The PDK used here is ASAP7 with modified .lib files: the timing, capacitance and power values were changed, while the .lef, .gds and wire RC files are unchanged. All results below are for the modified .lib, and differ from what the original PDK gives.

## src/rtl/moonbase_pkg.sv

```systemverilog
// Shared constants and bus payload types for the moonbase external bus block.
// MOONBASE_SPLIT_SPACE_EN selects 256-byte split code/data storage; otherwise 128 bytes aliased.
package moonbase_pkg;

    localparam int unsigned STROBE   = 7;
    localparam int unsigned CODE_SEL = 6;
    localparam int unsigned RAM_WR_N = 5;
    localparam int unsigned DEV_WR_N = 4;

    localparam int unsigned ADDR_W = 7;

`ifdef MOONBASE_SPLIT_SPACE_EN
    localparam int unsigned MEM_AW = ADDR_W + 1;
`else
    localparam int unsigned MEM_AW = ADDR_W;
`endif

    localparam int unsigned MEM_DEPTH = 32'(1) << MEM_AW;

    // Low seven bits of bus_out during a data cycle
    typedef struct packed {
        logic       code_sel;
        logic       ram_wr_n;
        logic       dev_wr_n;
        logic [3:0] nibble;
    } bus_data_t;

    function automatic bus_data_t decode_data(input logic [7:0] bus_byte);
        return bus_data_t'(bus_byte[ADDR_W-1:0]);
    endfunction

endpackage

```

## src/rtl/moonbase_ext_bus_if.sv

```systemverilog
// CPU bus and program-loader signals between the CPU side (master) and the bus block (slave).
interface moonbase_ext_bus_if;

    logic [7:0] bus_out;
    logic [3:0] ram_data;
    logic [1:0] dev_data;
    logic       load_valid;
    logic       load_ready;
    logic [7:0] load_addr;
    logic [7:0] load_data;

    modport master (
        output bus_out,
        output load_valid,
        output load_addr,
        output load_data,
        input  ram_data,
        input  dev_data,
        input  load_ready
    );

    modport slave (
        input  bus_out,
        input  load_valid,
        input  load_addr,
        input  load_data,
        output ram_data,
        output dev_data,
        output load_ready
    );

endinterface

```

## src/rtl/moonbase_nibble_ram.sv

```systemverilog
// Byte storage with a CPU nibble read/write port and a loader byte-write port.
// The CPU port wins when both write in the same cycle; contents are never reset.
module moonbase_nibble_ram
    import moonbase_pkg::*;
(
    input  logic              clk,
    input  logic              cpu_we,
    input  logic [MEM_AW-1:0] cpu_addr,
    input  logic              cpu_lo,
    input  logic [3:0]        cpu_wdata,
    output logic [3:0]        cpu_rdata_c,
    input  logic              byte_we,
    input  logic [MEM_AW-1:0] byte_addr,
    input  logic [7:0]        byte_wdata
);

    logic [7:0]        mem_q [MEM_DEPTH];
    logic [7:0]        cpu_byte_c;
    logic              we_d;
    logic [MEM_AW-1:0] waddr_d;
    logic [7:0]        wdata_d;

    assign cpu_byte_c  = mem_q[cpu_addr];
    assign cpu_rdata_c = cpu_lo ? cpu_byte_c[3:0] : cpu_byte_c[7:4];

    // Nibble writes merge with the untouched half of the current byte
    always_comb begin
        we_d    = 1'b0;
        waddr_d = byte_addr;
        wdata_d = byte_wdata;
        if (cpu_we) begin
            we_d    = 1'b1;
            waddr_d = cpu_addr;
            wdata_d = cpu_lo ? {cpu_byte_c[7:4], cpu_wdata} : {cpu_wdata, cpu_byte_c[3:0]};
        end else if (byte_we) begin
            we_d = 1'b1;
        end
    end

    always_ff @(posedge clk) begin
        if (we_d) begin
            mem_q[waddr_d] <= wdata_d;
        end
    end

endmodule

```

## src/rtl/moonbase_ext_bus.sv

```systemverilog
// CPU external bus: address latch, nibble-serial RAM/device access, input sync and program loader.
// MOONBASE_SPLIT_SPACE_EN adds the code/data space bit to RAM addressing.
module moonbase_ext_bus
    import moonbase_pkg::*;
#(
    parameter int unsigned N_DEV = 4
) (
    input  logic                 clk,
    input  logic                 reset,
    moonbase_ext_bus_if.slave    bus,
    input  logic [2*N_DEV-1:0]   dev_in,
    output logic [8*N_DEV-1:0]   dev_out
);

    localparam int unsigned IDX_W = (N_DEV > 1) ? $clog2(N_DEV) : 1;

    bus_data_t             fields_c;
    logic                  strobe_c;
    logic                  data_cyc_c;
    logic                  ram_we_c;
    logic                  dev_we_c;
    logic                  load_ready_c;
    logic                  load_we_c;
    logic [IDX_W-1:0]      dev_idx_c;
    logic [MEM_AW-1:0]     cpu_addr_c;
    logic [MEM_AW-1:0]     load_addr_c;
    logic [3:0]            ram_rd_c;

    logic [ADDR_W-1:0]     latch_q, latch_d;
    logic                  nib_q, nib_d;
    logic [N_DEV-1:0][7:0] dev_reg_q, dev_reg_d;
    logic [N_DEV-1:0][1:0] sync1_q, sync1_d;
    logic [N_DEV-1:0][1:0] sync2_q, sync2_d;

    assign fields_c   = decode_data(bus.bus_out);
    assign strobe_c   = bus.bus_out[STROBE];
    assign data_cyc_c = ~strobe_c;
    assign dev_idx_c  = latch_q[IDX_W-1:0];

    // Writes are dropped while reset is high so a mid-write reset cannot commit
    assign ram_we_c     = data_cyc_c & ~fields_c.ram_wr_n & ~reset;
    assign dev_we_c     = data_cyc_c & ~fields_c.dev_wr_n & ~reset;
    assign load_ready_c = ~reset & ~(data_cyc_c & ~fields_c.ram_wr_n);
    assign load_we_c    = bus.load_valid & load_ready_c;

`ifdef MOONBASE_SPLIT_SPACE_EN
    assign cpu_addr_c  = {fields_c.code_sel, latch_q};
    assign load_addr_c = bus.load_addr;
`else
    logic unused_space;
    assign cpu_addr_c   = latch_q;
    assign load_addr_c  = bus.load_addr[ADDR_W-1:0];
    assign unused_space = fields_c.code_sel ^ bus.load_addr[7];
`endif

    // Strobe reloads the latch and restarts at the high nibble; data cycles alternate nibbles
    always_comb begin
        latch_d = latch_q;
        nib_d   = nib_q;
        if (strobe_c) begin
            latch_d = bus.bus_out[ADDR_W-1:0];
            nib_d   = 1'b0;
        end else begin
            nib_d = ~nib_q;
        end
    end

    always_comb begin
        dev_reg_d = dev_reg_q;
        if (dev_we_c) begin
            if (nib_q) begin
                dev_reg_d[dev_idx_c][3:0] = fields_c.nibble;
            end else begin
                dev_reg_d[dev_idx_c][7:4] = fields_c.nibble;
            end
        end
    end

    always_comb begin
        sync1_d = dev_in;
        sync2_d = sync1_q;
    end

    always_ff @(posedge clk or posedge reset) begin
        if (reset) begin
            latch_q   <= '0;
            nib_q     <= 1'b0;
            dev_reg_q <= '0;
            sync1_q   <= '0;
            sync2_q   <= '0;
        end else begin
            latch_q   <= latch_d;
            nib_q     <= nib_d;
            dev_reg_q <= dev_reg_d;
            sync1_q   <= sync1_d;
            sync2_q   <= sync2_d;
        end
    end

    moonbase_nibble_ram u_ram (
        .clk         (clk),
        .cpu_we      (ram_we_c),
        .cpu_addr    (cpu_addr_c),
        .cpu_lo      (nib_q),
        .cpu_wdata   (fields_c.nibble),
        .cpu_rdata_c (ram_rd_c),
        .byte_we     (load_we_c),
        .byte_addr   (load_addr_c),
        .byte_wdata  (bus.load_data)
    );

    assign bus.ram_data   = ram_rd_c;
    assign bus.dev_data   = sync2_q[dev_idx_c];
    assign bus.load_ready = load_ready_c;
    assign dev_out        = dev_reg_q;

endmodule

```

## src/flat_wrapper.sv

```systemverilog
// flat-port wrapper written by rule: the top's interface ports become plain ports
module moonbase_ext_bus_flat import moonbase_pkg::*;
#(
    parameter int unsigned N_DEV = 4
)
  (clk, reset, dev_in, dev_out, bus_bus_out, bus_load_valid, bus_load_addr, bus_load_data, bus_ram_data, bus_dev_data, bus_load_ready);
  moonbase_ext_bus_if bus_i ();
  input  logic clk;
  input  logic reset;
  input  logic [2*N_DEV-1:0] dev_in;
  output logic [8*N_DEV-1:0] dev_out;
  input wire logic [$bits(bus_i.bus_out)-1:0] bus_bus_out;
  input wire logic [$bits(bus_i.load_valid)-1:0] bus_load_valid;
  input wire logic [$bits(bus_i.load_addr)-1:0] bus_load_addr;
  input wire logic [$bits(bus_i.load_data)-1:0] bus_load_data;
  output wire logic [$bits(bus_i.ram_data)-1:0] bus_ram_data;
  output wire logic [$bits(bus_i.dev_data)-1:0] bus_dev_data;
  output wire logic [$bits(bus_i.load_ready)-1:0] bus_load_ready;
  assign bus_i.bus_out = bus_bus_out;
  assign bus_i.load_valid = bus_load_valid;
  assign bus_i.load_addr = bus_load_addr;
  assign bus_i.load_data = bus_load_data;
  assign bus_ram_data = bus_i.ram_data;
  assign bus_dev_data = bus_i.dev_data;
  assign bus_load_ready = bus_i.load_ready;
  moonbase_ext_bus #(.N_DEV(N_DEV)) u_core (.clk(clk), .reset(reset), .bus(bus_i), .dev_in(dev_in), .dev_out(dev_out));
endmodule
```

## config.mk

```make
export PLATFORM = asap7
export DESIGN_NAME = moonbase_ext_bus_flat
export DESIGN_NICKNAME = d
export VERILOG_FILES = /design/src/rtl/moonbase_pkg.sv /design/src/rtl/moonbase_ext_bus_if.sv /design/src/rtl/moonbase_nibble_ram.sv /design/src/rtl/moonbase_ext_bus.sv /design/src/flat_wrapper.sv
export SDC_FILE = /design/constraint.sdc
export NUM_CORES = 1
export LEC_CHECK = 0
export BC_NLDM_LIB_FILES = /design/modified/asap7sc7p5t_AO_RVT_FF_nldm_211120.lib /design/modified/asap7sc7p5t_INVBUF_RVT_FF_nldm_220122.lib /design/modified/asap7sc7p5t_OA_RVT_FF_nldm_211120.lib /design/modified/asap7sc7p5t_SIMPLE_RVT_FF_nldm_211120.lib /design/modified/asap7sc7p5t_SEQ_RVT_FF_nldm_220123.lib
export BUFFER_PORTS_ARGS = -buffer_cell BUFx2_ASAP7_75t_R
export CAP_MARGIN = 20
export CORE_MARGIN = 2
export CORE_UTILIZATION = 58
export CORNER = BC
export CTS_BUF_LIST = BUFx2_ASAP7_75t_R
export CTS_CLUSTER_SIZE = 40
export DETAILED_ROUTE_END_ITERATION = 12
export PLACE_DENSITY = 0.77
export SLEW_MARGIN = 20
export SYNTH_ARGS = -nofsm -noshare
export SYNTH_HDL_FRONTEND = slang
export SYNTH_HIERARCHICAL = 1
export SYNTH_MINIMUM_KEEP_SIZE = 0
export SYNTH_SLANG_ARGS = --single-unit
```

## constraint.sdc

```tcl
# times in ps, capacitances in fF
create_clock -name clk -period 605 [get_ports clk]
set_input_delay 121 -clock clk [delete_from_list [all_inputs] [get_ports clk]]
set_output_delay 121 -clock clk [all_outputs]
set_load 5 [all_outputs]
```

## asap7_excerpts/config.mk

```make
# Some lines of asap7/config.mk
# The design's config.mk overrides what is set with ?=.
export DONT_USE_CELLS          = *x1p*_ASAP7* *xp*_ASAP7*
export DONT_USE_CELLS          += SDF* ICG*
export IO_PLACER_H             ?= M4
export IO_PLACER_V             ?= M5
export PLACE_DENSITY ?= 0.60
export MIN_ROUTING_LAYER       ?= M2
export MIN_CLK_ROUTING_LAYER   ?= M4
export MAX_ROUTING_LAYER       ?= M7
```

## asap7_excerpts/tech.lef

```lef
# Some lines of asap7/lef/asap7_tech_1x_201209.lef
LAYER M2
  TYPE ROUTING ;
  DIRECTION HORIZONTAL ;
  WIDTH 0.018 ;
  PITCH 0.045 0.036 ;
END M2
LAYER M3
  TYPE ROUTING ;
  DIRECTION VERTICAL ;
  PITCH 0.036 ;
  WIDTH 0.018 ;
END M3
LAYER M4
  TYPE ROUTING ;
  DIRECTION HORIZONTAL ;
  PITCH 0.048 ;
  WIDTH 0.024 ;
END M4
LAYER M5
  TYPE ROUTING ;
  DIRECTION VERTICAL ;
  PITCH 0.048 ;
  WIDTH 0.024 ;
END M5
LAYER M6
  TYPE ROUTING ;
  DIRECTION HORIZONTAL ;
  PITCH 0.064 ;
  WIDTH 0.032 ;
END M6
LAYER M7
  TYPE ROUTING ;
  DIRECTION VERTICAL ;
  PITCH 0.064 ;
  WIDTH 0.032 ;
  TYPE ROUTING ;
  DIRECTION VERTICAL ;
END M7
# Some lines of asap7/lef/asap7sc7p5t_28_R_1x_220121a.lef
SITE asap7sc7p5t
  CLASS CORE ;
  SIZE 0.054 BY 0.270 ;
END asap7sc7p5t
```

## asap7_excerpts/setRC.tcl

```tcl
# Some lines of asap7/setRC.tcl
# Resistance in kohm and capacitance in fF, per um of wire. Final timing uses extracted values instead.
set_layer_rc -layer M2 -resistance 4.62311E-02 -capacitance 1.84542E-01
set_layer_rc -layer M3 -resistance 3.63251E-02 -capacitance 1.53955E-01
set_layer_rc -layer M4 -resistance 2.03083E-02 -capacitance 1.89434E-01
set_layer_rc -layer M5 -resistance 1.93005E-02 -capacitance 1.71593E-01
set_layer_rc -layer M6 -resistance 1.18619E-02 -capacitance 1.76146E-01
set_layer_rc -layer M7 -resistance 1.25311E-02 -capacitance 1.47030E-01
set_wire_rc -signal -resistance 3.23151E-02 -capacitance 1.73323E-01
set_wire_rc -clock -resistance 5.13971E-02 -capacitance 1.44549E-01
```

## asap7_excerpts/modified/cells.lib

```liberty
/* modified .lib (not the original values) */
/* An excerpt, not the whole library; the values are the modified ones that the flow read. It holds,
   for a selection of cell families, the type with the most instances after synthesis of the first
   run. Some cells of the worst setup path after synthesis of the first run are included. Delay
   tables are given for some arcs of that path, cut to the rows and columns near its slews and
   loads. Where several tables fit an arc's edges, the slowest sets its delay; tables that set no
   delay on this path are left out. The other tables are samples, cut to their first index points.
   All files have the units and conditions of the first. Other cells, attributes and tables are
   omitted. */
/* /design/modified/asap7sc7p5t_AO_RVT_FF_nldm_211120.lib (modified) */
library (asap7sc7p5t_AO_RVT_FF_nldm_211120) {
  delay_model : table_lookup;
  capacitive_load_unit (1,ff);
  leakage_power_unit : "1pW";
  time_unit : "1ps";
  voltage_unit : "1V";
  nom_voltage : 0.77;
  lu_table_template (delay_template_7x7_x1) {
    variable_1 : input_net_transition;
    variable_2 : total_output_net_capacitance;
  }
  power_lut_template (power_template_7x7_x1) {
    variable_1 : input_transition_time;
    variable_2 : total_output_net_capacitance;
  }
  cell (AO21x1_ASAP7_75t_R) {
    area : 0.08748;
    pin (Y) {
      direction : output;
      function : "(A1 * A2) + (B)";
      timing () {
        related_pin : "B";
        timing_sense : positive_unate;
        timing_type : combinational;
        when : "(!A1 * A2)";
        cell_rise (delay_template_7x7_x1) {
          index_1 ("10, 20");
          index_2 ("2.88, 5.76");
          values ( \
            "19.1194, 27.2795", \
            "21.478, 29.663" \
          );
        }
      }
    }
    pin (A1) {
      direction : input;
      capacitance : 0.632408;
      rise_capacitance : 0.632408;
      fall_capacitance : 0.623829;
    }
    pin (A2) {
      direction : input;
      capacitance : 0.646856;
      rise_capacitance : 0.646856;
      fall_capacitance : 0.646681;
    }
    pin (B) {
      direction : input;
      capacitance : 0.647152;
      rise_capacitance : 0.639354;
      fall_capacitance : 0.647152;
    }
  }
  cell (AO22x1_ASAP7_75t_R) {
    area : 0.13122;
    leakage_power () {
      value : 82.6592;
    }
    pin (Y) {
      direction : output;
      function : "(A1 * A2) + (B1 * B2)";
      internal_power () {
        related_pin : "B2";
        when : "(!A1 * !A2 * B1)";
        rise_power (power_template_7x7_x1) {
          index_1 ("5, 10");
          index_2 ("0.72, 1.44");
          values ( \
            "0.121752, 0.12673", \
            "0.117621, 0.122309" \
          );
        }
      }
    }
    pin (A1) {
      direction : input;
      capacitance : 0.423423;
      rise_capacitance : 0.423423;
      fall_capacitance : 0.423185;
    }
    pin (A2) {
      direction : input;
      capacitance : 0.460115;
      rise_capacitance : 0.454466;
      fall_capacitance : 0.460115;
    }
    pin (B1) {
      direction : input;
      capacitance : 0.448276;
      rise_capacitance : 0.448276;
      fall_capacitance : 0.44298;
    }
    pin (B2) {
      direction : input;
      capacitance : 0.475452;
      rise_capacitance : 0.475452;
      fall_capacitance : 0.474863;
    }
  }
}
/* /design/modified/asap7sc7p5t_INVBUF_RVT_FF_nldm_220122.lib (modified) */
library (asap7sc7p5t_INVBUF_RVT_FF_nldm_211120) {
  lu_table_template (delay_template_7x7_x1) {
    variable_1 : input_net_transition;
    variable_2 : total_output_net_capacitance;
  }
  cell (BUFx2_ASAP7_75t_R) {
    area : 0.0729;
    leakage_power () {
      value : 79.1505;
    }
    pin (Y) {
      direction : output;
      function : "A";
      timing () {
        related_pin : "A";
        timing_sense : positive_unate;
        timing_type : combinational;
        cell_rise (delay_template_7x7_x1) {
          index_1 ("10, 20, 40");
          index_2 ("2.88, 5.76, 11.52, 23.04");
          values ( \
            "18.0165, 22.4483, 30.8276, 47.2984", \
            "20.9522, 25.3729, 33.751, 50.2334", \
            "25.0387, 29.474, 37.932, 54.4216" \
          );
        }
      }
    }
    pin (A) {
      direction : input;
      capacitance : 0.732843;
      rise_capacitance : 0.732843;
      fall_capacitance : 0.732417;
    }
  }
  cell (INVx1_ASAP7_75t_R) {
    area : 0.04374;
    leakage_power () {
      value : 51.2074;
    }
    pin (Y) {
      direction : output;
      function : "!A";
      timing () {
        related_pin : "A";
        timing_sense : negative_unate;
        timing_type : combinational;
        cell_rise (delay_template_7x7_x1) {
          index_1 ("5, 10");
          index_2 ("11.52, 23.04, 46.08");
          values ( \
            "47.7276, 90.6099, 176.161", \
            "50.0827, 92.8413, 178.518" \
          );
        }
      }
    }
    pin (A) {
      direction : input;
      capacitance : 0.806785;
      rise_capacitance : 0.80674;
      fall_capacitance : 0.806785;
    }
  }
}
/* /design/modified/asap7sc7p5t_OA_RVT_FF_nldm_211120.lib (modified) */
library (asap7sc7p5t_OA_RVT_FF_nldm_211120) {
  lu_table_template (delay_template_7x7_x1) {
    variable_1 : input_net_transition;
    variable_2 : total_output_net_capacitance;
  }
  cell (OA21x2_ASAP7_75t_R) {
    area : 0.10206;
    leakage_power () {
      value : 163.382;
    }
    pin (Y) {
      direction : output;
      function : "(A1 * B) + (A2 * B)";
      timing () {
        related_pin : "B";
        timing_sense : positive_unate;
        timing_type : combinational;
        when : "(A1 * !A2)";
        cell_rise (delay_template_7x7_x1) {
          index_1 ("160, 320");
          index_2 ("2.88, 5.76");
          values ( \
            "36.9352, 41.9863", \
            "44.3259, 49.8061" \
          );
        }
      }
    }
    pin (A1) {
      direction : input;
      capacitance : 0.766763;
      rise_capacitance : 0.756549;
      fall_capacitance : 0.766763;
    }
    pin (A2) {
      direction : input;
      capacitance : 0.804128;
      rise_capacitance : 0.804128;
      fall_capacitance : 0.804042;
    }
    pin (B) {
      direction : input;
      capacitance : 0.789038;
      rise_capacitance : 0.789038;
      fall_capacitance : 0.780272;
    }
  }
}
/* /design/modified/asap7sc7p5t_SIMPLE_RVT_FF_nldm_211120.lib (modified) */
library (asap7sc7p5t_SIMPLE_RVT_FF_nldm_250407) {
  lu_table_template (delay_template_7x7) {
    variable_1 : input_net_transition;
    variable_2 : total_output_net_capacitance;
  }
  power_lut_template (power_template_7x7) {
    variable_1 : input_transition_time;
    variable_2 : total_output_net_capacitance;
  }
  cell (AND3x1_ASAP7_75t_R) {
    area : 0.08748;
    cell_leakage_power : 77.3788;
    leakage_power () {
      value : 77.3788;
    }
    pin (Y) {
      direction : output;
      function : "(A * B * C)";
      timing () {
        related_pin : "B";
        timing_sense : positive_unate;
        timing_type : combinational;
        cell_rise (delay_template_7x7) {
          index_1 ("10, 20");
          index_2 ("0.72, 1.44, 2.88");
          values ( \
            "23.9201, 27.4261, 33.438", \
            "26.4321, 29.9574, 35.9815" \
          );
        }
      }
    }
    pin (A) {
      direction : input;
      capacitance : 0.757854;
      rise_capacitance : 0.75681;
      fall_capacitance : 0.757854;
    }
    pin (B) {
      direction : input;
      capacitance : 0.710439;
      rise_capacitance : 0.710439;
      fall_capacitance : 0.69748;
    }
    pin (C) {
      direction : input;
      capacitance : 0.748684;
      rise_capacitance : 0.748684;
      fall_capacitance : 0.734834;
    }
  }
  cell (NAND2x1_ASAP7_75t_R) {
    area : 0.08748;
    cell_leakage_power : 113.185;
    leakage_power () {
      value : 113.185;
    }
    pin (Y) {
      direction : output;
      function : "(!A) + (!B)";
      timing () {
        related_pin : "A";
        timing_sense : negative_unate;
        timing_type : combinational;
        cell_rise (delay_template_7x7) {
          index_1 ("5, 10");
          index_2 ("0.72, 1.44, 2.88");
          values ( \
            "10.3141, 12.9771, 18.1536", \
            "12.494, 15.1729, 20.3846" \
          );
        }
      }
      internal_power () {
        related_pin : "B";
        rise_power (power_template_7x7) {
          index_1 ("5, 10");
          index_2 ("0.72, 1.44");
          values ( \
            "0.217553, 0.237856", \
            "0.198421, 0.216036" \
          );
        }
      }
    }
    pin (A) {
      direction : input;
      capacitance : 1.03582;
      rise_capacitance : 1.03582;
      fall_capacitance : 1.0035;
    }
    pin (B) {
      direction : input;
      capacitance : 1.03733;
      rise_capacitance : 1.03578;
      fall_capacitance : 1.03733;
    }
  }
  cell (NOR2x1_ASAP7_75t_R) {
    area : 0.08748;
    cell_leakage_power : 48.6253;
    leakage_power () {
      value : 48.6253;
    }
    pin (Y) {
      direction : output;
      function : "(!A * !B)";
      timing () {
        related_pin : "A";
        timing_sense : negative_unate;
        timing_type : combinational;
        cell_rise (delay_template_7x7) {
          index_1 ("5, 10");
          index_2 ("0.72, 1.44");
          values ( \
            "9.95342, 12.7246", \
            "11.7413, 14.6009" \
          );
        }
      }
    }
    pin (A) {
      direction : input;
      capacitance : 1.08944;
      rise_capacitance : 1.05275;
      fall_capacitance : 1.08944;
    }
    pin (B) {
      direction : input;
      capacitance : 1.10419;
      rise_capacitance : 1.10419;
      fall_capacitance : 1.10223;
    }
  }
  cell (OR3x1_ASAP7_75t_R) {
    area : 0.08748;
    cell_leakage_power : 68.4383;
    leakage_power () {
      value : 68.4383;
    }
    pin (Y) {
      direction : output;
      function : "(A) + (B) + (C)";
      timing () {
        related_pin : "A";
        timing_sense : positive_unate;
        timing_type : combinational;
        cell_rise (delay_template_7x7) {
          index_1 ("5, 10");
          index_2 ("0.72, 1.44");
          values ( \
            "11.3835, 13.7554", \
            "12.9871, 15.362" \
          );
        }
      }
    }
    pin (A) {
      direction : input;
      capacitance : 0.68638;
      rise_capacitance : 0.68638;
      fall_capacitance : 0.68509;
    }
    pin (B) {
      direction : input;
      capacitance : 0.643846;
      rise_capacitance : 0.631533;
      fall_capacitance : 0.643846;
    }
    pin (C) {
      direction : input;
      capacitance : 0.678581;
      rise_capacitance : 0.664821;
      fall_capacitance : 0.678581;
    }
  }
  cell (TIEHIx1_ASAP7_75t_R) {
    area : 0.04374;
    cell_leakage_power : 0.89944;
    leakage_power () {
      value : 0.89944;
    }
    pin (H) {
      direction : output;
      function : "1";
    }
  }
}
/* /design/modified/asap7sc7p5t_SEQ_RVT_FF_nldm_220123.lib (modified) */
library (asap7sc7p5t_SEQ_RVT_FF_nldm_220123) {
  lu_table_template (delay_template_7x7) {
    variable_1 : input_net_transition;
    variable_2 : total_output_net_capacitance;
  }
  power_lut_template (passive_power_template_7x1) {
    variable_1 : input_transition_time;
  }
  cell (DFFHQNx1_ASAP7_75t_R) {
    area : 0.2916;
    leakage_power () {
      value : 174.81;
    }
    pin (QN) {
      direction : output;
      function : "IQN";
      timing () {
        related_pin : "CLK";
        timing_sense : non_unate;
        timing_type : rising_edge;
        cell_rise (delay_template_7x7) {
          index_1 ("5, 10, 20");
          index_2 ("0.72, 1.44, 2.88");
          values ( \
            "36.7928, 40.424, 46.3609", \
            "38.5073, 42.095, 48.0387", \
            "41.302, 44.9353, 50.8711" \
          );
        }
      }
    }
    pin (CLK) {
      direction : input;
      capacitance : 0.574211;
      rise_capacitance : 0.569194;
      fall_capacitance : 0.574211;
      internal_power () {
        when : "(!D * !QN)";
        fall_power (passive_power_template_7x1) {
          index_1 ("5, 10");
          values ( \
            "0.715339, 0.709565" \
          );
        }
      }
    }
    pin (D) {
      direction : input;
      capacitance : 0.683485;
      rise_capacitance : 0.683485;
      fall_capacitance : 0.681182;
    }
    ff (IQN,IQNN) {
      clocked_on : "CLK";
      next_state : "!D";
    }
  }
}
```

(results with the modified .lib)
* Word level (Yosys, flattened, before mapping)
Memory sizes are Yosys's and may differ from the RTL's.
Cells that the tools add are included.
** Word-level totals
- Flip-flop bits (word level) :: 56
- RAM bits :: 1024
- Bits of input ports :: 35
- Output and inout port bits :: 39
- Logic and storage cells :: 48
- Memories kept :: 1
** Memory list
- u_core.u_ram.mem_q :: depth 128, bits a word 8, rd ports 1, clocked after Yosys merged registers in 0, wr ports 1, RTL line moonbase_nibble_ram.sv:17 : logic [7:0] mem_q [MEM_DEPTH];
** Cells by class
- Order comparisons :: 2
- Muxes and demuxes :: 18
- Bitwise gates (word level) :: 12
- Reduce and logical (&&, ||, !) cells :: 1
** Operators by type and width (number)
- $bwmux 32 :: 2
- $demux 8 s2 :: 2
- $mux 32 :: 1
- $mux 8 :: 3
- $mux 4 :: 2
- $mux 7 :: 1
- $and 1x1->1 :: 6
- $not 1->1 :: 6
- $mux 1 :: 5
- $bmux 2 s2 :: 1
- $lt 2x3->1 const B :: 1
- $ge 2x1->1 const B :: 1
- $mux 2 :: 1
- $logic_and 1x1->1 :: 1

* Depth between registers and ports, before layout
Gate-level depths: netlist of the first run.
- Depth after elaboration :: 9
- Depth in mapped cells :: 15
- Mapped depth without buffers :: 10

* By module
The synthesis of the first run kept the hierarchy.
** Modules (own cells, without submodules)
- moonbase_nibble_ram :: times used 1, cells an instance 6209, area each 762.301 um2, sequential area each 298.598 um2
- moonbase_ext_bus :: times used 1, cells an instance 231, area each 35.429 um2, sequential area each 21.228 um2

* Worst setup path before layout of the first run
Ideal clock, no wire load.
- Kind :: input-to-reg
- Start point :: in reset
- End point :: mem u_core.u_ram.mem_q[86][7]
- Setup time :: 16.8 ps
- Arrival :: 596.7 ps
- Required time :: 588.2 ps
- Setup slack :: -8.5 ps
- Stages :: 11
- Buffers on the path :: 3
- Path through :: INVx1 > OA21x2 > AND2x2 > AND3x1 > AO21x1 > AND3x1 > BUFx2 > BUFx2 > BUFx2 > AND3x1 > AO22x1
** Between the ends
- Word-level cells in the longest chain between the ends :: 7
- Elaborated cells between the ends (all ways) :: 10
- Classes of those cells :: 6 x mux; 4 x bitwise
** Ends and longest elaborated chain
- from (decl) :: RTL line flat_wrapper.sv:9 : input logic reset;
- $not 1->1 :: RTL line moonbase_ext_bus.sv:43 : assign load_ready_c = ~reset & ~(data_cyc_c & ~fields_c.ram_wr_n);
- $and 1x1->1 :: RTL line moonbase_ext_bus.sv:43
- named net bus_load_ready :: RTL line flat_wrapper.sv:18 : output wire logic [$bits(bus_i.load_ready)-1:0] bus_load_ready;
- $and 1x1->1 :: RTL line moonbase_ext_bus.sv:44 : assign load_we_c = bus.load_valid & load_ready_c;
- named net u_core.load_we_c :: RTL line moonbase_ext_bus.sv:23 : logic load_we_c;
- $mux 1 :: RTL line moonbase_nibble_ram.sv:35 : end else if (byte_we) begin
- $mux 1 :: RTL line moonbase_nibble_ram.sv:31 : if (cpu_we) begin
- $mux 1 :: RTL line moonbase_nibble_ram.sv:41 : if (we_d) begin
- $mux 1 (implied by the code) :: RTL line moonbase_nibble_ram.sv:42 : mem_q[waddr_d] <= wdata_d;
- to (decl) :: RTL line moonbase_nibble_ram.sv:17
The timed path passes the listed nets, and every way through them passes these cells.

* Worst setup path after layout of the first run
- Start point :: reg u_core.latch_q[0] (netlist: u_core/cpu_addr_c[0])
- End point :: out bus_ram_data[1]
** Between the ends
- Word-level cells in the longest chain between the ends :: 2
** Ends and longest elaborated chain
- from (decl) :: RTL line moonbase_ext_bus.sv:29 : logic [ADDR_W-1:0] latch_q, latch_d;
- from (signal assigned) :: RTL line moonbase_ext_bus.sv:92 : latch_q <= latch_d;
- $mem_v2 128x8
- $mux 4 :: RTL line moonbase_nibble_ram.sv:24 : assign cpu_rdata_c = cpu_lo ? cpu_byte_c[3:0] : cpu_byte_c[7:4];
- to (decl) :: RTL line flat_wrapper.sv:16 : output wire logic [$bits(bus_i.ram_data)-1:0] bus_ram_data;
Every way passes these cells.

* Cells and area after synthesis of the first run, for the excerpt's cell types
** Cells by type
- DFFHQNx1 :: number 1024, area 298.598 um2
- INVx1 :: number 819, area 35.823 um2
- NAND2x1 :: number 776, area 67.884 um2
- OA21x2 :: number 546, area 55.725 um2
- AO22x1 :: number 513, area 67.316 um2
- AO21x1 :: number 500, area 43.740 um2
- BUFx2 :: number 483, area 35.211 um2
- AND3x1 :: number 467, area 40.853 um2
- NOR2x1 :: number 237, area 20.733 um2
- OR3x1 :: number 56, area 4.899 um2
- TIEHIx1 :: number 1, area 0.044 um2
- other types (32) :: number 1018, area 126.904 um2
- total :: number 6440, area 797.730 um2

* Slew, load and delay along the worst setup path after synthesis of the first run
Ideal clock, no wire load.
** Launch
- Kind :: input-to-reg
- Arrival at the input port :: 121.0 ps
** Arc by arc
- INVx1 :: timing arc A to Y, transitions fall to rise, input transition 0.0 ps, load capacitance 50.25 fF, arc delay 189.3 ps
- OA21x2 :: timing arc B to Y, transitions rise to rise, input transition 423.7 ps, load capacitance 5.67 fF, arc delay 54.7 ps
- AND2x2 :: timing arc B to Y, transitions rise to rise, input transition 29.5 ps, load capacitance 1.42 fF, arc delay 27.4 ps
- AND3x1 :: timing arc B to Y, transitions rise to rise, input transition 12.1 ps, load capacitance 0.64 fF, arc delay 24.0 ps
- AO21x1 :: timing arc B to Y, transitions rise to rise, input transition 12.8 ps, load capacitance 3.05 fF, arc delay 20.3 ps
- AND3x1 :: timing arc C to Y, transitions rise to rise, input transition 22.9 ps, load capacitance 0.73 fF, arc delay 26.0 ps
- BUFx2 :: timing arc A to Y, transitions rise to rise, input transition 13.1 ps, load capacitance 7.38 fF, arc delay 25.7 ps
- BUFx2 :: timing arc A to Y, transitions rise to rise, input transition 26.7 ps, load capacitance 9.45 fF, arc delay 32.1 ps
- BUFx2 :: timing arc A to Y, transitions rise to rise, input transition 33.5 ps, load capacitance 7.57 fF, arc delay 30.8 ps
- AND3x1 :: timing arc A to Y, transitions rise to rise, input transition 27.8 ps, load capacitance 0.48 fF, arc delay 27.4 ps
- AO22x1 :: timing arc B2 to Y, transitions rise to rise, input transition 11.0 ps, load capacitance 0.68 fF, arc delay 17.9 ps
** At the end point
- Arrival :: 596.7 ps
- Required time :: 588.2 ps
- Setup slack :: -8.5 ps

(results with the modified .lib)
==> flow_summary.yaml, run 1 <==
run_status:
  status: "finished with violations"
  violations: "setup timing"
power_and_ir_drop:
  ir_drop_v: 0.002568
  power_per_cell_area_mw_per_mm2: 7896
  p_total_w: 0.006575
  p_leak_nw: 646.5
clock_tree:
  cts_buffer_depth: 3
  clkLatencyLatePin_ps: 130
  clk_pin_slew_worst_paths_ps: 24
  cts_tree: "built"
  clkSinkCount: 1080
  htree_levels: 4
  numCtsBuffers: 161
  root_buffer: "BUFx2"
route:
  dr.first_iter.drc_count: 1621
  wl_per_cell_um: 3.085
  firstDrtPassIters: 5
  postRouteAntennaNets: 0
  drc: 0
  finalWirelength_um: 21290
  via_per_inst: 8.726
  dr_total_vias: 60230
synthesis:
  seq_area_frac_synth_pct: 40.09
  synthCells: 6440
  syn_avg_cell_area_um2: 0.1239
  yosysUniqueCellTypes: 43
  synth-seq-cells: 1080
  async_reset_ff_share_pct: 5.185
  ys.flop_type: "DFFHQNx1"
  yosys_warnings: 34
  syn_area_um2: 797.7
cells_and_area:
  num-nets-final: 6489
  final_cell_mix: "1024 x DFFHQNx1, 829 x INVx1, 774 x NAND2x1, 546 x OA21x2, 512 x AO22x1"
  layout-area-overhead-vs-synth_pct: 4.385
  post-route-util_pct: 61.31
  antenna_cells: 0
  drive_gt1_share_pct: 29.95
  mostFrequentLayoutCell: "DFFHQNx1"
  fillers: 6885
grt:
  grt_pass1_vias: 51090
  grt_max_degree: 73
  grtUsageTotal_pct: 14.07
  grt-ovfl-total: 0
  grt_pass1_wl_um: 30170
die:
  die_w_um: 41.09
  io_pins: 74
  die_area_mm2: 0.001688
  core_area_mm2: 0.001358
  row_count: 136
  start_util_pct: 58.73
  die_h_um: 41.09
worst_setup_path:
  cp_cell_sequence: "BUFx10, CKINVDCx16, BUFx3, BUFx10, NAND2x1, OA211x2, AO21x1, OA33x2, OA211x2, OA22x2, AO21x1, AND2x4, BUFx6f"
  crit_slowest_cell: "DFFASRHQNx1"
  arrival_ps: 523
  crit_path_end_kind: "output port"
  cp_max_fo: 49
  crit_required_ps: 484
  crit_path_start: "u_core/cpu_addr_c[0]"
  start_kind: "flip-flop"
  endpoint: "bus_ram_data[1]"
  max_stage_delay_ps: 51
  r2r_cells: 9
  critPathKind: "reg2out"
  reg2reg_from: "u_core/cpu_addr_c[4]"
  reg2reg_slack_ps: 94
  r2r-end: "u_core/u_ram/mem_q[99][4]"
sta:
  worst_slack_ps: -38.77
  skew_ps: 14.34
  hold_violations: 0
  fmax_mhz: 1553
  period_share_pct: 106.4
  slew_headroom_pct: 34.77
  worst_pin_slew_ps: 208.7
  final_max_slew_viol_count: 0
  setup_viol: 4
  rsz0062_at_grt: "yes"
  period_needed_ps: 643.8
place:
  post-place-ws_ps: 12.67
  gp_congestion: 0.5927
  numPortBuffers: 72
  dp_hpwl_um: 12240
worst_hold_path:
  hold_path.class: "in2reg"
  whs_path_depth: 2
flow_run:
  maxCapViolCount: 0
==> power by group <==
part / internal, W / switching (W) / leakage [nW]
clock network: 0.000636 / 0.00107 / 10.9
registers: 0.00303 / 0.000153 / 190
logic: 0.000835 / 0.000846 / 446
==> worst max-delay path: cells and delay by family, from the launching register on <==
kind	cells	cell delay (ps)
AO/OA/AOI/OAI	6	168
buffers and inverters	5	98
flip-flops	1	51
AND/OR/NAND/NOR	2	37
==> layout make-up <==
class	count	area [µm²]	share of cell area, %
multi-input cells	3950	398.6	47.86
flip-flops and latches	1080	319.8	38.41
repair buffers	376	45.05	5.410
inverters	825	37.16	4.463
clock buffers	238	17.35	2.084
well taps	341	9.944	1.194
tie cells	56	2.449	0.2942
clock inverters	32	1.750	0.2101
repair inverters	4	0.6124	0.07354
==> cell usage after synthesis, types with 2 or more instances <==
master	number	share of area (%)
OAI21x1	5	0.073
BUFx2	483	4.4
DFFHQNx1	1024	37
INVx6	2	0.029
OA221x2	18	0.53
AND3x1	467	5.1
INVx2	2	0.015
OR4x1	14	0.18
OA33x2	13	0.24
OA222x2	5	0.11
AO21x1	500	5.5
AO21x2	12	0.15
NAND2x1	776	8.5
OA31x2	2	0.055
AO221x1	53	0.97
INVx1	819	4.5
OA211x2	343	5.0
OR2x2	31	0.34
OA22x2	14	0.26
BUFx3	90	0.99
BUFx4f	7	0.10
NOR2x1	237	2.6
DFFASRHQNx1	56	2.7
OA21x2	546	7.0
AO22x1	513	8.4
AO211x2	2	0.058
OR5x1	7	0.10
AND4x1	3	0.038
AO32x1	18	0.26
BUFx6f	4	0.073
NOR2x2	2	0.037
AO31x2	3	0.088
AO33x2	7	0.13
AOI211x1	2	0.044
AND2x2	297	3.3
OR3x1	56	0.61
==> registers in the layout, summed over array words and instances, names as in the netlist <==
signal              flops
u_core/nib_q            1
u_core/sync1_q          8
u_core/u_ram/mem_q   1024
u_core/dev_out         32
u_core/cpu_addr_c       7
u_core/sync2_q          8
==> kinds of logic after synthesis <==
family	share of synthesized area [%]
flip-flops	40.09
AND/OR/NAND/NOR	20.80
buffers and inverters	10.16
other	0.005483
AO/OA/AOI/OAI	28.94
==> stage by stage <==
stage / instance area (µm²) / setup TNS [ps] / cells / hold WS [ps]
3_5_place_dp: 791.6 / 0 / 6506 / 37.28
3_3_place_gp: 791.6 / -2.096 / 6506 / 37.38
6_report: 832.7 / -133.5 / 6902 / 20.56
5_1_grt: 832.7 / -200.9 / 6902 / 1.482
2_1_floorplan: 800.2 / 0 / 6495 / 37.00
4_1_cts: 824.5 / -148.7 / 6852 / 0.2574
==> routing by layer <==
layer	part of all wire, %	vias up	routed length, µm	track usage [%]
M7	0.014	-	3	0
M6	0.17	2	37	0
M5	2.6	28	557	2.570
M4	16	525	3498	4.774
M3	47	5329	10010	27.84
M2	34	32590	7183	33.49
M1	-	21760	-	-
==> worst min path at each step <==
stage / from / to / slack (ps)
after floorplan: u_core/sync1_q[0] / u_core/sync2_q[0] / 37
after global placement: u_core/sync1_q[7] / u_core/sync2_q[7] / 37
final: bus_bus_out[0] / u_core/cpu_addr_c[0] / 21
after global routing: bus_bus_out[0] / u_core/cpu_addr_c[0] / 1
after CTS: dev_in[0] / u_core/sync1_q[0] / 0.3
after detailed placement: u_core/sync1_q[6] / u_core/sync2_q[6] / 37
==> what timing repair did <==
item | 4_1_cts | 5_1_grt
endpoints found under the setup margin | 4 | 4
pin swaps | 16 | 36
setup buffers | 34 | 27
gates resized for setup | 142 | 52
hold buffers | 19 | 8
endpoints found under the hold margin | 11 | 8
gates cloned | 24 | 17
Note: power is estimated with default switching activity, not from simulation.
==> run 2: changes to the inputs <==
--- a/config.mk
+++ b/config.mk
@@ -8,7 +8,7 @@
 export BC_NLDM_LIB_FILES = /design/modified/asap7sc7p5t_AO_RVT_FF_nldm_211120.lib /design/modified/asap7sc7p5t_INVBUF_RVT_FF_nldm_220122.lib /design/modified/asap7sc7p5t_OA_RVT_FF_nldm_211120.lib /design/modified/asap7sc7p5t_SIMPLE_RVT_FF_nldm_211120.lib /design/modified/asap7sc7p5t_SEQ_RVT_FF_nldm_220123.lib
 export BUFFER_PORTS_ARGS = -buffer_cell BUFx2_ASAP7_75t_R
 export CAP_MARGIN = 20
-export CORE_MARGIN = 2
+export CORE_MARGIN = 1
 export CORE_UTILIZATION = 58
 export CORNER = BC
 export CTS_BUF_LIST = BUFx2_ASAP7_75t_R
(results with the modified .lib)
==> run 2 against run 1 <==
Net effect:
- the run still ends with setup timing unresolved
- global-route usage increased by 1.1 points
- combinational power decreased by 3%
- hold slack lost 0.29 ps
- clock skew up 0.83 ps
- core utilization down 0.90 points
- via count decreased by 0.42%
==> flow_summary.yaml, run 2 (synthesis gave the netlist of run 1 again) <==
cells_and_area:
  fillers: 6954
  final_cell_mix: "1024 x DFFHQNx1, 840 x INVx1, 776 x NAND2x1, 546 x OA21x2, 512 x AO22x1"
  num-nets-final: 6471
  largest_reg_flops: 1024
  drive_gt1_share_pct: 29.57
  multi_input_area_um2: 398.5
  regArea_um2: 319.8
  mostFrequentLayoutCell: "DFFHQNx1"
  antenna_cells: 0
  top_register: "u_core/u_ram/mem_q"
  finalInstanceArea_um2: 827.7
  layout-area-overhead-vs-synth_pct: 3.761
sta:
  skew_ps: 15.16
  setup_viol: 4
  period_share_pct: 108.1
  hold_violations: 0
  hold_ws_ps: 20.27
  period_needed_ps: 654.1
  worst_slack_ps: -49.06
  slew_headroom_pct: 27.29
  rsz0062_at_grt: "yes"
  worst_pin_slew_ps: 232.7
  fmax_mhz: 1529
  final_max_slew_viol_count: 0
  tns_ps: -174.0
power_and_ir_drop:
  power.switching_w: 0.002045
  intPower_w: 0.004445
  pwr-share-clk_pct: 25.8
  switching_share_pct: 31.50
  p_leak_nw: 642.1
  pwr-share-comb_pct: 25.2
  power_frac_seq_pct: 49.0
  power_per_cell_area_mw_per_mm2: 7841
  ir_drop_v: 0.002391
place:
  place_area_um2: 793.3
  numPortBuffers: 72
  post-place-ws_ps: 19.77
  dp_hpwl_um: 12150
  gp_congestion: 0.6486
route:
  firstDrtPassIters: 5
  via_per_inst: 8.717
  dr_total_vias: 59980
  wl_per_cell_um: 2.963
  postRouteAntennaNets: 0
  finalWirelength_um: 20390
  drc: 0
  dr.first_iter.drc_count: 1554
worst_setup_path:
  crit_path_end_kind: "output port"
  endpoint: "bus_ram_data[1]"
  crit_required_ps: 484
  reg2reg_from: "u_core/cpu_addr_c[1]"
  crit_path_start: "u_core/cpu_addr_c[1]"
  reg2reg_slack_ps: 88
  start_kind: "flip-flop"
  r2r_cells: 12
  cp_max_fo: 59
  r2r-end: "u_core/u_ram/mem_q[99][3]"
  arrival_ps: 533
  critPathKind: "reg2out"
grt:
  grt-ovfl-total: 0
  grt_pass1_vias: 51000
  grt_max_degree: 80
  grtUsageTotal_pct: 15.22
  grt_pass1_wl_um: 29350
die:
  die_h_um: 39.09
  row_count: 137
  core_area_mm2: 0.001370
  io_pins: 74
  die_w_um: 39.09
  start_util_pct: 58.22
  die_area_mm2: 0.001528
clock_tree:
  cts_buffer_depth: 3
  root_buffer: "BUFx2"
  numCtsBuffers: 160
  clkSinkCount: 1080
  htree_levels: 4
  clkLatencyLatePin_ps: 131
  clk_pin_slew_worst_paths_ps: 25
  cts_tree: "built"
run_status:
  violations: "setup timing"
  status: "finished with violations"
worst_hold_path:
  hold_path.class: "in2reg"
flow_run:
  maxCapViolCount: 0
-- run 2: worst min path at each step --
stage	from	end	slack, ps	cells past startpoint
finish	bus_bus_out[6]	u_core/cpu_addr_c[6]	20	3
global route	bus_bus_out[6]	u_core/cpu_addr_c[6]	0.8	3
CTS	bus_bus_out[3]	u_core/cpu_addr_c[3]	0.5	2
detailed placement	u_core/sync1_q[4]	u_core/sync2_q[4]	37	1
global placement	u_core/sync1_q[5]	u_core/sync2_q[5]	37	1
floorplan	u_core/sync1_q[0]	u_core/sync2_q[0]	37	1
-- run 2: power by group through the flow --
stage / registers [W] / clock network, W / logic, W
3_5_place_dp: 0.00329 / 0 / 0.00152
6_report: 0.00318 / 0.00167 / 0.00163
3_3_place_gp: 0.00329 / 0 / 0.00151
4_1_cts: 0.00318 / 0.00166 / 0.00159
2_1_floorplan: 0.00328 / 0 / 0.00133
5_1_grt: 0.00320 / 0.00176 / 0.00168
-- run 2: per-layer routing --
layer	up-vias	global-route usage [%]	routed length (µm)
M6	12	0.02412	7
M1	21720	-	-
M2	32650	37.26	7145
M7	-	0.3840	58
M3	5099	30.05	9585
M4	482	4.024	3090
M5	19	2.891	500
-- run 2: layout make-up --
cell class | count | share of cell area [%]
inverter | 825 | 4.481
timing repair inverter | 6 | 0.1321
sequential | 1080 | 38.64
clock buffer | 225 | 1.982
timing repair buffer | 358 | 4.879
clock inverter | 39 | 0.2431
tap | 343 | 1.208
multi-input combinational | 3949 | 48.14
tie | 56 | 0.2959
-- run 2: critical path, cell delays in order (launching register included) --
cell and delay (ps):
DFFASRHQNx1 55, BUFx6f 21, INVx11 13, BUFx10 32, OA211x2 53, OA21x2 21, OA21x2 22, OR4x1 35
AO21x2 26, OR3x1 25, AND2x2 24, BUFx3 20
-- run 2: stage by stage --
| step | total power [W] | util, % | std cells |
|---|---|---|---|
| after floorplan | 0.004612 | - | 6495 |
| after global placement | 0.004799 | 57.89 | 6522 |
| after detailed placement | 0.004810 | 57.89 | 6522 |
| after CTS | 0.006428 | 60.05 | 6846 |
| after global routing | 0.006629 | 60.41 | 6881 |
| final | 0.006490 | 60.41 | 6881 |
-- run 2: timing repair --
action,4_1_cts,5_1_grt
endpoints found under the hold margin,11,12
pin swaps,7,11
hold buffers,19,12
endpoints found under the setup margin,4,4
cloned,17,10
setup buffers,24,13
gates resized for setup,129,38
==> run 3: changes to the inputs <==
==> constraint.sdc (replaced) <==
# times in ps, capacitances in fF
create_clock -name clk -period 605 [get_ports clk]
set_input_delay 90.75 -clock clk [delete_from_list [all_inputs] [get_ports clk]]
set_output_delay 90.75 -clock clk [all_outputs]
set_load 5 [all_outputs]
(results with the modified .lib)
==> run 3 against run 2 <==
Net effect:
- the run still ends with setup timing unresolved
- worst setup slack gained 40 ps
- fmax grew 6.5%
- core utilization grew 0.66 points
- flip-flop and latch count is the same
- routed wire length grew 2.2%
- combinational power grew 3%
- sequential power is essentially flat
- non-clock buffer count grew 53
==> flow_summary.yaml, run 3 (synthesis gave the netlist of run 1 again) <==
clock_tree:
  cts_tree: "built"
  clkSinkCount: 1080
  htree_levels: 4
  cts_buffer_depth: 3
  root_buffer: "BUFx2"
  clkLatencyLatePin_ps: 131
  clk_pin_slew_worst_paths_ps: 26
  numCtsBuffers: 160
sta:
  worst_slack_ps: -8.944
  period_share_pct: 101.5
  rsz0062_at_grt: "yes"
  slew_headroom_pct: 37.45
  hold_violations: 0
  setup_viol: 4
  tns_ps: -22.67
  period_needed_ps: 613.9
  skew_ps: 17.02
  final_max_slew_viol_count: 0
  fmax_mhz: 1629
  worst_pin_slew_ps: 200.2
route:
  firstDrtPassIters: 5
  finalWirelength_um: 20840
  wl_per_cell_um: 3.000
  dr_total_vias: 60350
  dr.first_iter.drc_count: 1627
  drc: 0
  via_per_inst: 8.689
  postRouteAntennaNets: 0
worst_setup_path:
  reg2reg_slack_ps: 47
  critPathKind: "reg2out"
  r2r-end: "u_core/u_ram/mem_q[68][4]"
  r2r_cells: 9
  reg2reg_from: "u_core/cpu_addr_c[3]"
  crit_path_end_kind: "output port"
  start_kind: "flip-flop"
  crit_required_ps: 514
  cp_max_fo: 31
  arrival_ps: 523
  crit_path_start: "u_core/cpu_addr_c[1]"
grt:
  grt_pass1_wl_um: 29740
  grtUsageTotal_pct: 15.40
  grt_pass1_vias: 51680
  grt-ovfl-total: 0
  grt_max_degree: 73
cells_and_area:
  top_register: "u_core/u_ram/mem_q"
  num-nets-final: 6522
  post-route-util_pct: 61.07
  final_cell_mix: "1024 x DFFHQNx1, 846 x INVx1, 768 x NAND2x1, 546 x OA21x2, 512 x AO22x1"
  antenna_cells: 0
  fin_cells: 6946
  drive_gt1_share_pct: 30.21
  finalInstanceArea_um2: 836.8
  layout-area-overhead-vs-synth_pct: 4.902
  largest_reg_flops: 1024
  mostFrequentLayoutCell: "DFFHQNx1"
worst_hold_path:
  hold_path.class: "in2reg"
  hold_start: "bus_bus_out[5]"
  whs_path_depth: 5
  holdPathEnd: "u_core/cpu_addr_c[5]"
power_and_ir_drop:
  power_per_cell_area_mw_per_mm2: 7852
  p_leak_nw: 650.3
  ir_drop_v: 0.002921
place:
  numPortBuffers: 72
  place_area_um2: 792.6
  dp.cells: 6505
  dp_hpwl_um: 12300
  gp_congestion: 0.5982
die:
  die_w_um: 39.09
  core_area_mm2: 0.001370
  die_h_um: 39.09
  start_util_pct: 58.22
  row_count: 137
  die_area_mm2: 0.001528
  io_pins: 74
run_status:
  status: "finished with violations"
  violations: "setup timing"
flow_run:
  maxCapViolCount: 0
==> run 3: changes by cell type in the layout (fill, tap and decap cells not counted), sizes merged <==
cell	change
INV	+5
CKINVDC	-1
BUF	+59
AND2	+2
==> run 3: per-layer routing <==
layer / vias to the layer above / GRT usage [%] / wire length [µm]
M7: - / 0 / 0
M6: 2 / 0 / 4
M5: 11 / 3.412 / 589
M4: 510 / 4.975 / 3381
M3: 5202 / 30.22 / 9846
M2: 32790 / 36.86 / 7018
M1: 21840 / - / -
==> run 3: through the flow <==
| step | setup WS [ps] | hold WS (ps) | power, W |
|---|---|---|---|
| final | -8.944 | 17.68 | 0.006571 |
| after global routing | -28.72 | 0.7154 | 0.006709 |
| after CTS | -6.365 | 1.058 | 0.006475 |
| after detailed placement | 38.67 | 37.43 | 0.004816 |
| after global placement | 40.58 | 37.44 | 0.004805 |
| after floorplan | 21.79 | 37.00 | 0.004612 |
==> run 3: cell type report <==
class	instances	area, µm²
inverters	825	37.28
clock inverters	47	2.391
repair inverters	2	0.2333
well taps	343	10.00
repair buffers	411	48.71
fillers	6903	533.4
tie cells	56	2.449
clock buffers	231	16.84
multi-input cells	3951	399.1
flip-flops and latches	1080	319.8
==> run 3: report_power, final <==
part / total (W) / leakage (nW) / switching (W) / internal (W)
clock network: 0.00170 / 10.9 / 0.00108 / 0.000622
logic: 0.00168 / 450 / 0.000836 / 0.000848
registers: 0.00318 / 190 / 0.000154 / 0.00303
total: 0.00657 / 650 / 0.00207 / 0.00450
==> run 3: worst max path at each step <==
stage	cells past startpoint	endpoint	slack, ps
floorplan	11	u_core/u_ram/mem_q[86][7]	22
global placement	11	bus_ram_data[1]	41
detailed placement	11	bus_ram_data[1]	39
CTS	13	bus_ram_data[2]	-6
global route	14	bus_ram_data[1]	-29
finish	14	bus_ram_data[3]	-9
==> run 3: repair_timing <==
item                                    CTS  global route
endpoints found under the setup margin    4             4
setup buffers                            32            42
resized for setup                       131            79
hold endpoints to repair                 35             4
gates cloned                             12            18
pin swaps                                30            50
hold buffers                             59             4
==> run 3: critical path: stages (launching register included) <==
cell	delay [ps]
DFFASRHQNx1	56
BUFx6f	23
INVx11	11
BUFx12f	18
BUFx12f	15
BUFx16f	17
NAND2x1	13
OA211x2	35
OR3x1	27
AO21x1	25
AO33x2	36
OR3x1	26
AND3x1	17
AO21x2	23
BUFx6f	19
